<file path="src/rtl/cordic_vector_ctrl.sv">
// Vectoring-mode CORDIC sequencer: iterates one rotator stage per clock and returns magnitude, angle and iteration count.
// Optional build macro CORDIC_GAIN_COMP_EN scales the returned magnitude by ~0.6074 to cancel the CORDIC gain.

module rotator (
  input  logic               enable,
  input  logic signed [16:0] x,
  input  logic signed [16:0] y,
  input  logic signed [15:0] initial_angle,
  input  logic        [2:0]  count_val,
  output logic signed [16:0] xp,
  output logic signed [16:0] yp,
  output logic signed [15:0] updated_angle,
  output logic               is_done
);
  logic signed [16:0] xs;
  logic signed [16:0] ys;
  logic signed [15:0] atan_c;

  // atan(2^-i) scaled so that 0x4000 = 45 degrees
  always_comb begin
    atan_c = 16'sd0;
    case (count_val)
      3'd0: atan_c = 16'sh4000;
      3'd1: atan_c = 16'sh25C8;
      3'd2: atan_c = 16'sh13F6;
      3'd3: atan_c = 16'sh0A22;
      3'd4: atan_c = 16'sh0516;
      3'd5: atan_c = 16'sh028C;
      3'd6: atan_c = 16'sh0146;
      3'd7: atan_c = 16'sh00A3;
      default: atan_c = 16'sd0;
    endcase
  end

  // Rotate towards the x axis: the sign of y picks the direction
  always_comb begin
    xs            = x >>> count_val;
    ys            = y >>> count_val;
    xp            = x;
    yp            = y;
    updated_angle = initial_angle;
    is_done       = 1'b0;
    if (enable) begin
      if (!y[16]) begin
        xp            = x + ys;
        yp            = y - xs;
        updated_angle = initial_angle + atan_c;
      end else begin
        xp            = x - ys;
        yp            = y + xs;
        updated_angle = initial_angle - atan_c;
      end
      is_done = (yp == 17'sd0);
    end
  end
endmodule

module cordic_vector_ctrl #(
  parameter int unsigned MAX_ITER   = 8,
  parameter int unsigned EARLY_EXIT = 1
) (
  input  logic               clk,
  input  logic               rst_n,
  input  logic               in_valid,
  output logic               in_ready,
  input  logic signed [15:0] x_in,
  input  logic signed [15:0] y_in,
  output logic               out_valid,
  input  logic               out_ready,
  output logic signed [16:0] out_mag,
  output logic signed [15:0] out_angle,
  output logic        [3:0]  out_iters,
  output logic               out_err,
  output logic               busy
);
  localparam int unsigned XW = 17;
  localparam int unsigned AW = 16;
  localparam int unsigned CW = 4;
  localparam logic signed [15:0] LIM = 16'sh3FFF;

  typedef enum logic [1:0] {IDLE, RUN, HOLD} state_t;

  state_t state, state_nxt;

  logic signed [XW-1:0] x_r, y_r, xp, yp, mag_c;
  logic signed [AW-1:0] ang_r, updated_angle;
  logic [CW-1:0]        cnt;
  logic                 err_r, is_done, accept, stop, in_err_c;

  assign in_ready  = (state == IDLE) | ((state == HOLD) & out_ready);
  assign accept    = in_valid & in_ready;
  assign busy      = (state == RUN);
  assign out_valid = (state == HOLD);
  assign stop      = ((EARLY_EXIT != 0) & is_done) | (cnt == CW'(MAX_ITER - 1));
  assign in_err_c  = x_in[15] | (x_in > LIM) | (y_in > LIM) | (y_in < -LIM);

  rotator u_rotator (
    .enable        (busy),
    .x             (x_r),
    .y             (y_r),
    .initial_angle (ang_r),
    .count_val     (cnt[2:0]),
    .xp            (xp),
    .yp            (yp),
    .updated_angle (updated_angle),
    .is_done       (is_done)
  );

`ifdef CORDIC_GAIN_COMP_EN
  // K = 2^-1 + 2^-3 - 2^-6 - 2^-9, truncating arithmetic shifts
  assign mag_c = (xp >>> 1) + (xp >>> 3) - (xp >>> 6) - (xp >>> 9);
`else
  assign mag_c = xp;
`endif

  always_ff @(posedge clk or negedge rst_n) begin
    if (!rst_n) state <= IDLE;
    else        state <= state_nxt;
  end

  always_comb begin
    state_nxt = state;
    case (state)
      IDLE:    if (accept) state_nxt = RUN;
      RUN:     if (stop) state_nxt = HOLD;
      HOLD:    if (out_ready) state_nxt = accept ? RUN : IDLE;
      default: state_nxt = IDLE;
    endcase
  end

  // Working registers load on accept and advance once per RUN cycle; results latch on stop
  always_ff @(posedge clk or negedge rst_n) begin
    if (!rst_n) begin
      x_r       <= '0;
      y_r       <= '0;
      ang_r     <= '0;
      cnt       <= '0;
      err_r     <= 1'b0;
      out_mag   <= '0;
      out_angle <= '0;
      out_iters <= '0;
      out_err   <= 1'b0;
    end else if (accept) begin
      x_r   <= {x_in[15], x_in};
      y_r   <= {y_in[15], y_in};
      ang_r <= '0;
      cnt   <= '0;
      err_r <= in_err_c;
    end else if (state == RUN) begin
      x_r   <= xp;
      y_r   <= yp;
      ang_r <= updated_angle;
      cnt   <= cnt + CW'(1);
      if (stop) begin
        out_mag   <= mag_c;
        out_angle <= updated_angle;
        out_iters <= cnt + CW'(1);
        out_err   <= err_r;
      end
    end
  end
endmodule

</file>
<file path="config.mk">
export PLATFORM = ihp-sg13g2
export DESIGN_NAME = cordic_vector_ctrl
export DESIGN_NICKNAME = d
export VERILOG_FILES = /design/src/rtl/cordic_vector_ctrl.sv
export SDC_FILE = /design/constraint.sdc
export NUM_CORES = 1
export LEC_CHECK = 0
export BUFFER_PORTS_ARGS = -buffer_cell sg13g2_buf_2
export CORE_MARGIN = 24
export CORE_UTILIZATION = 25
export CTS_BUF_LIST = sg13g2_buf_16
export CTS_CLUSTER_SIZE = 4
export DETAILED_ROUTE_END_ITERATION = 8
export SLEW_MARGIN = 40
export SYNTH_ARGS = -nofsm -noshare
export SYNTH_HDL_FRONTEND = slang
export SYNTH_SLANG_ARGS = --single-unit
</file>
<file path="constraint.sdc">
create_clock -name clk -period 6.33 [get_ports clk]
set_clock_uncertainty 0.15 [all_clocks]
set_input_delay 0.3165 -clock clk [delete_from_list [all_inputs] [get_ports clk]]
set_output_delay 0.3165 -clock clk [all_outputs]
set_load 0.05 [all_outputs]
</file>
==> metrics.yaml, run 1 <==
syn_inst: 1503
post-place-cells: 1502
synth_area_leaders: "dfrbpq_1 (23%), mux2_1 (8.7%), o21ai_1 (6.3%), xnor2_1 (5.1%), nand2_1 (4.6%)"
die_y_um: 330
worstPathMaxFanout: 8
drv_fanout: 1
critPathKind: "reg2reg"
drcViolationCount: 0
drive_gt1_share_pct: 8.16
grt_pass1_vias: 10600
worst_pin_slew_ns: 0.621
initial_core_util_pct: 25.5
max_freq_ghz: 0.194
grt_pass1_wl_mm: 73.1
synth_area_leader_cell: "dfrbpq_1"
cts_hold_buffers: 0
wirelength_mm: 47.7
final-setup-viol-count: 0
cp_slowest_cell: "a221oi_1"
clock_latency_ns: 0.23
pin_count: 77
slowest_delay_ns: 0.52
num_tap_cells: 0
holdCritStartpoint: "x_in[0]"
dpl.hpwl_mm: 38.7
syn_to_final_growth_pct: 1.44
vias_per_cell: 7.12
rsz0062_at_grt: "no"
cts_buffer_depth: 2
fin_setup_tns_ns: 0
ctsResizeCount: 0
post-synth-top-count-cell: "o21ai_1"
ys.flop_type: "dfrbpq_1"
clk_pin_slew_worst_paths_ns: 0.03
htreeDepth: 4
gp_congestion: 0.483
synth_top_area_share_pct: 23.4
port_buffers: 76
routedWlPerCell_um: 31.4
die_area_mm2: 0.109
route.metal3.wl_mm: 21.8
ys_warn_count: 1
critPathLaunch: "cnt[1]$_DFFE_PN0P_"
muxShareOfSynthArea_pct: 11.9
wl_metal4_mm: 1.96
wl_metal2_mm: 23.9
drtAntennaViolNets: 0
slew_headroom_pct: 75.2
coreArea_mm2: 0.0777
syn_area_per_cell_um2: 13.2
ys_types: 40
synth.net_count: 1539
synthTopCellsByCount: "o21ai_1 (139), nand2_1 (126), nor2_1 (112), buf_1 (110)"
crit_path_start_kind: "flop"
worst-endpoint-required_ns: 6.28
grt.overflow.total: 0
fin_crit_ns: 5.15
drt_first_iter_violations: 841
antenna_found_initial: 0
drv_cap: 0
critPathMostFrequentCell: "buf_1"
synth-xor-area-share_pct: 7.16
timing.rr.start: "cnt[1]$_DFFE_PN0P_"
cts_sinks: 95
post-route-util_pct: 25.9
hold_class: "in2reg"
grt_max_degree: 17
fin_cells: 1520
synth_compound_area_share_pct: 19.9
slew_viol_final: 0
antennaDiodeCount: 0
fin_nets: 1557
final-hold-violation-count: 0
vias: 10800
yosysSeqAreaShare_pct: 23.4
dr.pass1.iters: 5
postCtsSetupRepairBufs: 0
setup.worst_path.end_class: "flop"
arrival_ns: 5.10
ys_seq_elements: 95
synth_comb_area_leader: "simple AND/OR/NAND/NOR gates"
root_buffer: "buf_16"
rows: 73
fillCellCount: 5404
min_period_over_period_pct: 81.4
synthSimpleGateAreaFrac_pct: 25.0
cts_tree: "built"
synth_area_mm2: 0.0199
status: "finished with violations"
numCtsBuffers: 17
die_w_um: 330
cp_cell_sequence: "buf_1 -> buf_1 -> buf_1 -> mux2_1 -> mux2_1 -> a221oi_1 -> buf_1 -> nor3_1 -> a21o_1 -> a221oi_1 -> a221oi_1 -> or2_1 -> a221oi_1 -> xor2_1 -> and4_1 -> mux2_1 -> nand4_1 -> o21ai_1 -> nand3_1 -> buf_1 -> buf_1 -> mux2_1"
violations: "fanout limit"
grt_usage_pct: 5.65
cells in the final DEF, fill, tap and decap left out, types with 52 or more instances in the layout:
master | netlist | layout
xnor2_1 | 70 | 70
a21o_1 | 53 | 53
a22oi_1 | 52 | 52
buf_2 | 59 | 76
dfrbpq_1 | 95 | 95
nor3_1 | 57 | 57
a21oi_1 | 83 | 83
inv_1 | 63 | 64
mux2_1 | 95 | 95
buf_1 | 110 | 132
nor2_1 | 112 | 112
nand2_1 | 126 | 126
nand3_1 | 53 | 53
o21ai_1 | 139 | 139
final timing paths:
path	end	slack [ns]	cells after the start
hold / removal	x_r[0]$_DFFE_PN0P_	0.11	3
setup / recovery	out_angle[10]$_DFFE_PN0P_	1.18	22
setup reg to reg	out_angle[10]$_DFFE_PN0P_	1.18	22
max in group asynchronous	out_mag[10]$_DFFE_PN0P_	4.70	6
min in group asynchronous	out_angle[12]$_DFFE_PN0P_	0.16	1
hold reg to reg	out_mag[16]$_DFFE_PN0P_	0.16	1
critical path: cells and delay by family (launching register included):
| family | cells | cell delay, ns |
|---|---|---|
| and+or+nand+nor | 5 | 0.97 |
| AOI/OAI and AO/OA | 6 | 1.57 |
| muxes | 4 | 0.60 |
| buffers and inverters | 6 | 1.26 |
| DFF | 1 | 0.20 |
| xor gates and xnor gates | 1 | 0.28 |
area by class of cell:
type                    instances  area, µm²  area share [%]
multi-input cells            1133      12700            63.1
inverters                      66        365            1.81
clock buffers                  17        771            3.83
clock inverters                 1       5.44          0.0270
flip-flops and latches         95       4650            23.1
repair buffers                208       1650            8.18
layer usage:
metal	part of all wire, %	GRT usage (%)
Metal5	0.036	0
Metal4	4.1	0.0471
Metal3	46	9.22
Metal2	50	13.8
through the flow:
step                      hold slack [ns]  setup slack (ns)  cell area [µm²]
after detailed placement            0.157              1.25            19400
final                               0.111              1.18            20200
after floorplan                     0.124              3.03            19900
after global routing               0.0532             0.823            20200
after CTS                          0.0845              1.22            20200
after global placement              0.158              1.42            19400
registers in the layout (all words and copies together) (netlist names), 2 cells and up:
name	cells
x_r	17
ang_r	16
y_r	17
out_iters	4
cnt	4
out_angle	16
out_mag	17
state	2
cells by family after synthesis:
| family | after synthesis |
|---|---|
| mux | 113 |
| xor+xnor | 98 |
| simple gates | 547 |
| buf+inv | 275 |
| compound gates | 375 |
| flops | 95 |
Power of run 1 is not shown: default switching activity piles up to over one toggle a cycle in this logic, so the estimate is an artifact.
==> inputs of run 2 (changes only) <==
==> constraint.sdc (replaced) <==
create_clock -name clk -period 4.9 [get_ports clk]
set_clock_uncertainty 0.15 [all_clocks]
set_input_delay 0.245 -clock clk [delete_from_list [all_inputs] [get_ports clk]]
set_output_delay 0.245 -clock clk [all_outputs]
set_load 0.05 [all_outputs]
==> metrics.yaml, run 2 (synthesized netlist as in run 1, its figures left out) <==
status: "finished with violations"
violations: "fanout limit"
htreeDepth: 4  # unchanged
drv_cap: 0  # unchanged
cp_slowest_cell: "a21oi_1"
hold_class: "in2reg"
grt_util_metal2_pct: 13.6  # -0.19 points
cts_tree: "built"
die_area_mm2: 0.109  # unchanged
drtAntennaViolNets: 0  # unchanged
clk_pin_slew_worst_paths_ns: 0.03  # about the same
syn_to_final_growth_pct: 1.83
grt_max_degree: 17  # unchanged
dr.pass1.iters: 4  # -1
final-setup-viol-count: 0  # unchanged
grt_pass1_wl_mm: 73.1  # about the same
worst_pin_slew_ns: 0.451  # -0.170 ns
grt_pass1_vias: 10800  # +1.3%
slowest_delay_ns: 0.31  # -0.21 ns
root_buffer: "buf_16"
vias_per_cell: 7.15  # +0.46%
min_period_over_period_pct: 93.4  # +12 points
antenna_found_initial: 0  # unchanged
port_buffers: 76  # unchanged
gp_congestion: 0.480  # -0.52%
postLayoutCellArea_mm2: 0.0202  # +0.38%
wirelength_mm: 48.0  # +0.51%
setup_ws_ns: 0.323  # -0.856 ns
numCtsBuffers: 17  # unchanged
die_y_um: 330  # unchanged
initial_core_util_pct: 25.5  # unchanged
place_area_mm2: 0.0194  # +0.17%
gr-usage-metal4_pct: 0.0980  # +0.051 points
top_regs: "out_mag: 17 flops, x_r: 17 flops, y_r: 17 flops"
grt.overflow.total: 0  # unchanged
vias: 10900  # +0.99%
post-place-cells: 1506  # +0.27%
crit_path_start_kind: "flop"
max_freq_ghz: 0.218  # +13%
rows: 73  # unchanged
routedWlPerCell_um: 31.4  # about the same
wl_metal4_mm: 2.38  # +21%
dpl.hpwl_mm: 39.3  # +1.5%
clock_latency_ns: 0.23  # about the same
cts_sinks: 95  # unchanged
rsz0062_at_grt: "no"
worst-endpoint-required_ns: 4.85  # -1.43 ns
fin_crit_ns: 4.58  # -0.574 ns
arrival_ns: 4.52  # -0.58 ns
die_w_um: 330  # unchanged
final_cell_mix: "o21ai_1 (139), buf_1 (136), nand2_1 (126), nor2_1 (111)"
final_common_cell: "o21ai_1"
grt.metal3_usage_pct: 9.32  # +0.11 points
route.metal3.wl_mm: 22.2  # +1.8%
drive_gt1_share_pct: 8.38  # +0.22 points
fin_cells: 1528  # +0.53%
antennaDiodeCount: 0  # unchanged
final-hold-violation-count: 0  # unchanged
cts_buffer_depth: 2  # unchanged
wl_metal2_mm: 23.4  # -2.4%
fin_nets: 1565  # +0.51%
pin_count: 77  # unchanged
setup.worst_path.end_class: "flop"
slew_viol_final: 0  # unchanged
drv_fanout: 1  # unchanged
drcViolationCount: 0  # unchanged
critPathKind: "reg2reg"
coreArea_mm2: 0.0777  # unchanged
cp_cell_sequence: "buf_1 -> buf_1 -> buf_1 -> mux2_1 -> mux2_1 -> a21oi_1 -> nor3_1 -> nor2_1 -> o21ai_1 -> o21ai_1 -> nand3_1 -> o21ai_1 -> and3_1 -> a21oi_2 -> o21ai_1 -> nand3_1 -> a221oi_1 -> nand3_1 -> buf_1 -> buf_1 -> mux2_1"
num_tap_cells: 0  # unchanged
drt_first_iter_violations: 759  # -9.8%
fin_setup_tns_ns: 0  # unchanged
slew_headroom_pct: 82.0  # +6.8 points
critPathMostFrequentCell: "buf_1"
pre_cts_slack_ns: 0.266  # -0.986 ns
grt-busiest-layer: "Metal2"
worstPathMaxFanout: 8  # unchanged
grt_usage_pct: 5.65  # about the same
run 2: changes by cell type in the layout (fill, tap and decap cells not counted), sizes merged:
cell	before	now
buf	225	232
dlygate4sd3	0	1
run 2: worst max-delay path, delay by kind of cell, from the launching register on:
| family | cells | cell delay, ns |
|---|---|---|
| buf+inv | 5 | 1.25 |
| mux | 3 | 0.56 |
| simple gates | 6 | 0.89 |
| flops | 1 | 0.28 |
| compound gates | 7 | 1.36 |
run 2: final cells by class:
class	count	area, µm²
flip-flops and latches	95	4650
repair buffers	216	1720
clock buffers	17	771
multi-input cells	1133	12700
clock inverters	1	5.44
inverters	66	365
fillers	5380	57500
run 2: through the flow:
stage               hold WS [ns]  util [%]
floorplan                  0.124         -
global placement           0.158      25.0
detailed placement         0.160      25.0
CTS                       0.0131      26.0
global route             0.00526      26.0
finish                    0.0667      26.0
run 2: worst paths after layout:
path	start	end	slack [ns]	cells after the start
max in group asynchronous	rst_n	cnt[0]$_DFFE_PN0P_	3.45	5
hold reg to reg	out_mag[13]$_DFFE_PN0P_	out_mag[13]$_DFFE_PN0P_	0.16	1
setup / recovery	cnt[1]$_DFFE_PN0P_	out_angle[6]$_DFFE_PN0P_	0.32	21
min in group asynchronous	rst_n	out_angle[10]$_DFFE_PN0P_	0.08	1
setup reg to reg	cnt[1]$_DFFE_PN0P_	out_angle[6]$_DFFE_PN0P_	0.32	21
hold / removal	out_ready	state[1]$_DFFE_PN0P_	0.07	4
run 2: per-layer routing:
metal   part of all wire, %  up-vias
Metal5                0.067        -
Metal4                  5.0        7
Metal3                   46      420
Metal2                   49     5126
Metal1                    -     5375
run 2: repair_timing:
action | in CTS | in global routing
hold buffers | 0 | 1
setup buffers | 0 | 3
gates resized for setup | 0 | 1
hold endpoints to repair | 0 | 1
setup endpoints to repair | 0 | 36
Power of run 2 is left out for the same reason.
==> inputs of run 3 (changes only) <==
--- a/config.mk
+++ b/config.mk
@@ -6,6 +6,7 @@
 export NUM_CORES = 1
 export LEC_CHECK = 0
 export BUFFER_PORTS_ARGS = -buffer_cell sg13g2_buf_2
+export CORE_ASPECT_RATIO = 0.5
 export CORE_MARGIN = 24
 export CORE_UTILIZATION = 25
 export CTS_BUF_LIST = sg13g2_buf_16
@@ -15,3 +16,4 @@
 export SYNTH_ARGS = -nofsm -noshare
 export SYNTH_HDL_FRONTEND = slang
 export SYNTH_SLANG_ARGS = --single-unit
+export TNS_END_PERCENT = 30
==> constraint.sdc (replaced) <==
create_clock -name clk -period 5.6 [get_ports clk]
set_clock_uncertainty 0.15 [all_clocks]
set_input_delay 0.28 -clock clk [delete_from_list [all_inputs] [get_ports clk]]
set_output_delay 0.28 -clock clk [all_outputs]
set_load 0.05 [all_outputs]
==> metrics.yaml, run 3 (synthesized netlist as in run 1, its figures left out) <==
coreArea_mm2: 0.0783  # +0.72%
drv_cap: 0  # unchanged
drtAntennaViolNets: 0  # unchanged
rows: 52  # -29%
fin_setup_tns_ns: 0  # unchanged
worstPathMaxFanout: 8  # unchanged
initial_core_util_pct: 25.4  # -0.18 points
grt.overflow.total: 0  # unchanged
fin_nets: 1556  # -0.58%
crit_path_start_kind: "flop"
max_freq_ghz: 0.209  # -4.4%
gp_congestion: 0.464  # -3.5%
drcViolationCount: 0  # unchanged
slew_headroom_pct: 75.4  # -6.6 points
syn_to_final_growth_pct: 1.50
slew_viol_final: 0  # unchanged
clock_latency_ns: 0.24  # about the same
numCtsBuffers: 17  # unchanged
reg2reg_depth: 20  # -4.8%
min_path_cells: 3  # -1
seq_area_mm2: 0.00465  # unchanged
die_y_um: 247  # -25%
grt_pass1_wl_mm: 70.0  # -4.1%
antenna_found_initial: 0  # unchanged
antennaDiodeCount: 0  # unchanged
htreeDepth: 4  # unchanged
status: "finished with violations"
cts_buffer_depth: 2  # unchanged
violations: "fanout limit"
final_cell_mix: "o21ai_1 (139), buf_1 (128), nand2_1 (126), nor2_1 (112)"
worst-endpoint-required_ns: 5.57  # +0.72 ns
num_tap_cells: 0  # unchanged
setup.worst_path.end_class: "flop"
vias: 10700  # -2.1%
die_w_um: 447  # +35%
critPathKind: "reg2reg"
hold_class: "in2reg"
final-setup-viol-count: 0  # unchanged
clk_pin_slew_worst_paths_ns: 0.03  # about the same
cts_tree: "built"
dr.pass1.iters: 4  # unchanged
port_buffers: 76  # unchanged
root_buffer: "buf_16"
wirelength_mm: 45.5  # -5.2%
rsz0062_at_grt: "no"
arrival_ns: 4.76  # +0.24 ns
drt_first_iter_violations: 651  # -14%
grt_pass1_vias: 10400  # -3.3%
final-hold-violation-count: 0  # unchanged
dpl.hpwl_mm: 36.6  # -6.7%
grt_max_degree: 17  # unchanged
worst_pin_slew_ns: 0.616  # +0.165 ns
multiInputGateArea_mm2: 0.0127  # about the same
cts_sinks: 95  # unchanged
drive_gt1_share_pct: 8.29  # -0.082 points
top_regs: "out_mag: 17 flops, x_r: 17 flops, y_r: 17 flops"
min_period_over_period_pct: 85.5  # -7.9 points
routedWlPerCell_um: 29.9  # -4.6%
fillCellCount: 5423  # +0.80%
pin_count: 77  # unchanged
fin_crit_ns: 4.79  # +0.213 ns
die_area_mm2: 0.110  # +1.5%
drv_fanout: 1  # unchanged
final_common_cell: "o21ai_1"
vias_per_cell: 7.04  # -1.5%
grt_usage_pct: 5.23  # -0.43 points
==> run 3: timing repair <==
item,4_1_cts,5_1_grt
setup buffers,0,0
hold endpoints to repair,0,1
hold buffers,0,1
gates resized for setup,0,0
==> run 3: per-layer routing <==
layer   up-vias  global-route usage (%)  wire length (µm)
Metal4        2                  0.0569              1840
Metal5        -                       0                46
Metal2     5045                    13.5             24200
Metal1     5349                       -                 -
Metal3      303                    7.95             19400
==> run 3: layout make-up <==
| type | instances | area share [%] |
|---|---|---|
| multi-input cells | 1133 | 63.0 |
| clock inverters | 1 | 0.0270 |
| repair buffers | 207 | 8.23 |
| clock buffers | 17 | 3.82 |
| inverters | 66 | 1.81 |
| flip-flops and latches | 95 | 23.1 |
==> run 3: worst max-delay path, cell delays in order (launching register included) <==
cell and delay [ns]:
dfrbpq_1 0.23, buf_1 0.19, buf_1 0.21, mux2_1 0.23
and2_1 0.10, a221oi_1 0.30, buf_1 0.25, o21ai_1 0.09
a221oi_1 0.30, a221oi_1 0.18, or2_1 0.15, a221oi_1 0.51
xor2_1 0.28, and4_1 0.19, mux2_1 0.10, nand4_1 0.13
o21ai_1 0.17, nand3_1 0.30, buf_1 0.22, buf_1 0.22
mux2_1 0.17
==> run 3: final timing paths <==
check                                   start                         to  slack [ns]
max                        cnt[1]$_DFFE_PN0P_   out_iters[0]$_DFFE_PN0P_        0.81
min                                   x_in[0]         x_r[0]$_DFFE_PN0P_        0.08
max reg2reg                cnt[1]$_DFFE_PN0P_   out_iters[0]$_DFFE_PN0P_        0.81
min reg2reg                 err_r$_DFFE_PN0P_          err_r$_DFFE_PN0P_        0.16
max in group asynchronous               rst_n  out_angle[13]$_DFFE_PN0P_        3.69
min in group asynchronous               rst_n         y_r[1]$_DFFE_PN0P_        0.10
==> run 3: through the flow <==
| stage | hold WS (ns) | setup WS [ns] | instance area, µm² | util, % | std cells |
|---|---|---|---|---|---|
| 3_5_place_dp | 0.160 | 0.856 | 19400 | 24.7 | 1500 |
| 5_1_grt | 0.000663 | 0.420 | 20200 | 25.7 | 1519 |
| 6_report | 0.0768 | 0.810 | 20200 | 25.7 | 1519 |
| 3_3_place_gp | 0.148 | 0.971 | 19400 | 24.7 | 1500 |
| 2_1_floorplan | 0.124 | 2.30 | 19900 | - | 1503 |
| 4_1_cts | 0.0537 | 0.846 | 20100 | 25.7 | 1518 |
Power of run 3 is left out for the same reason.
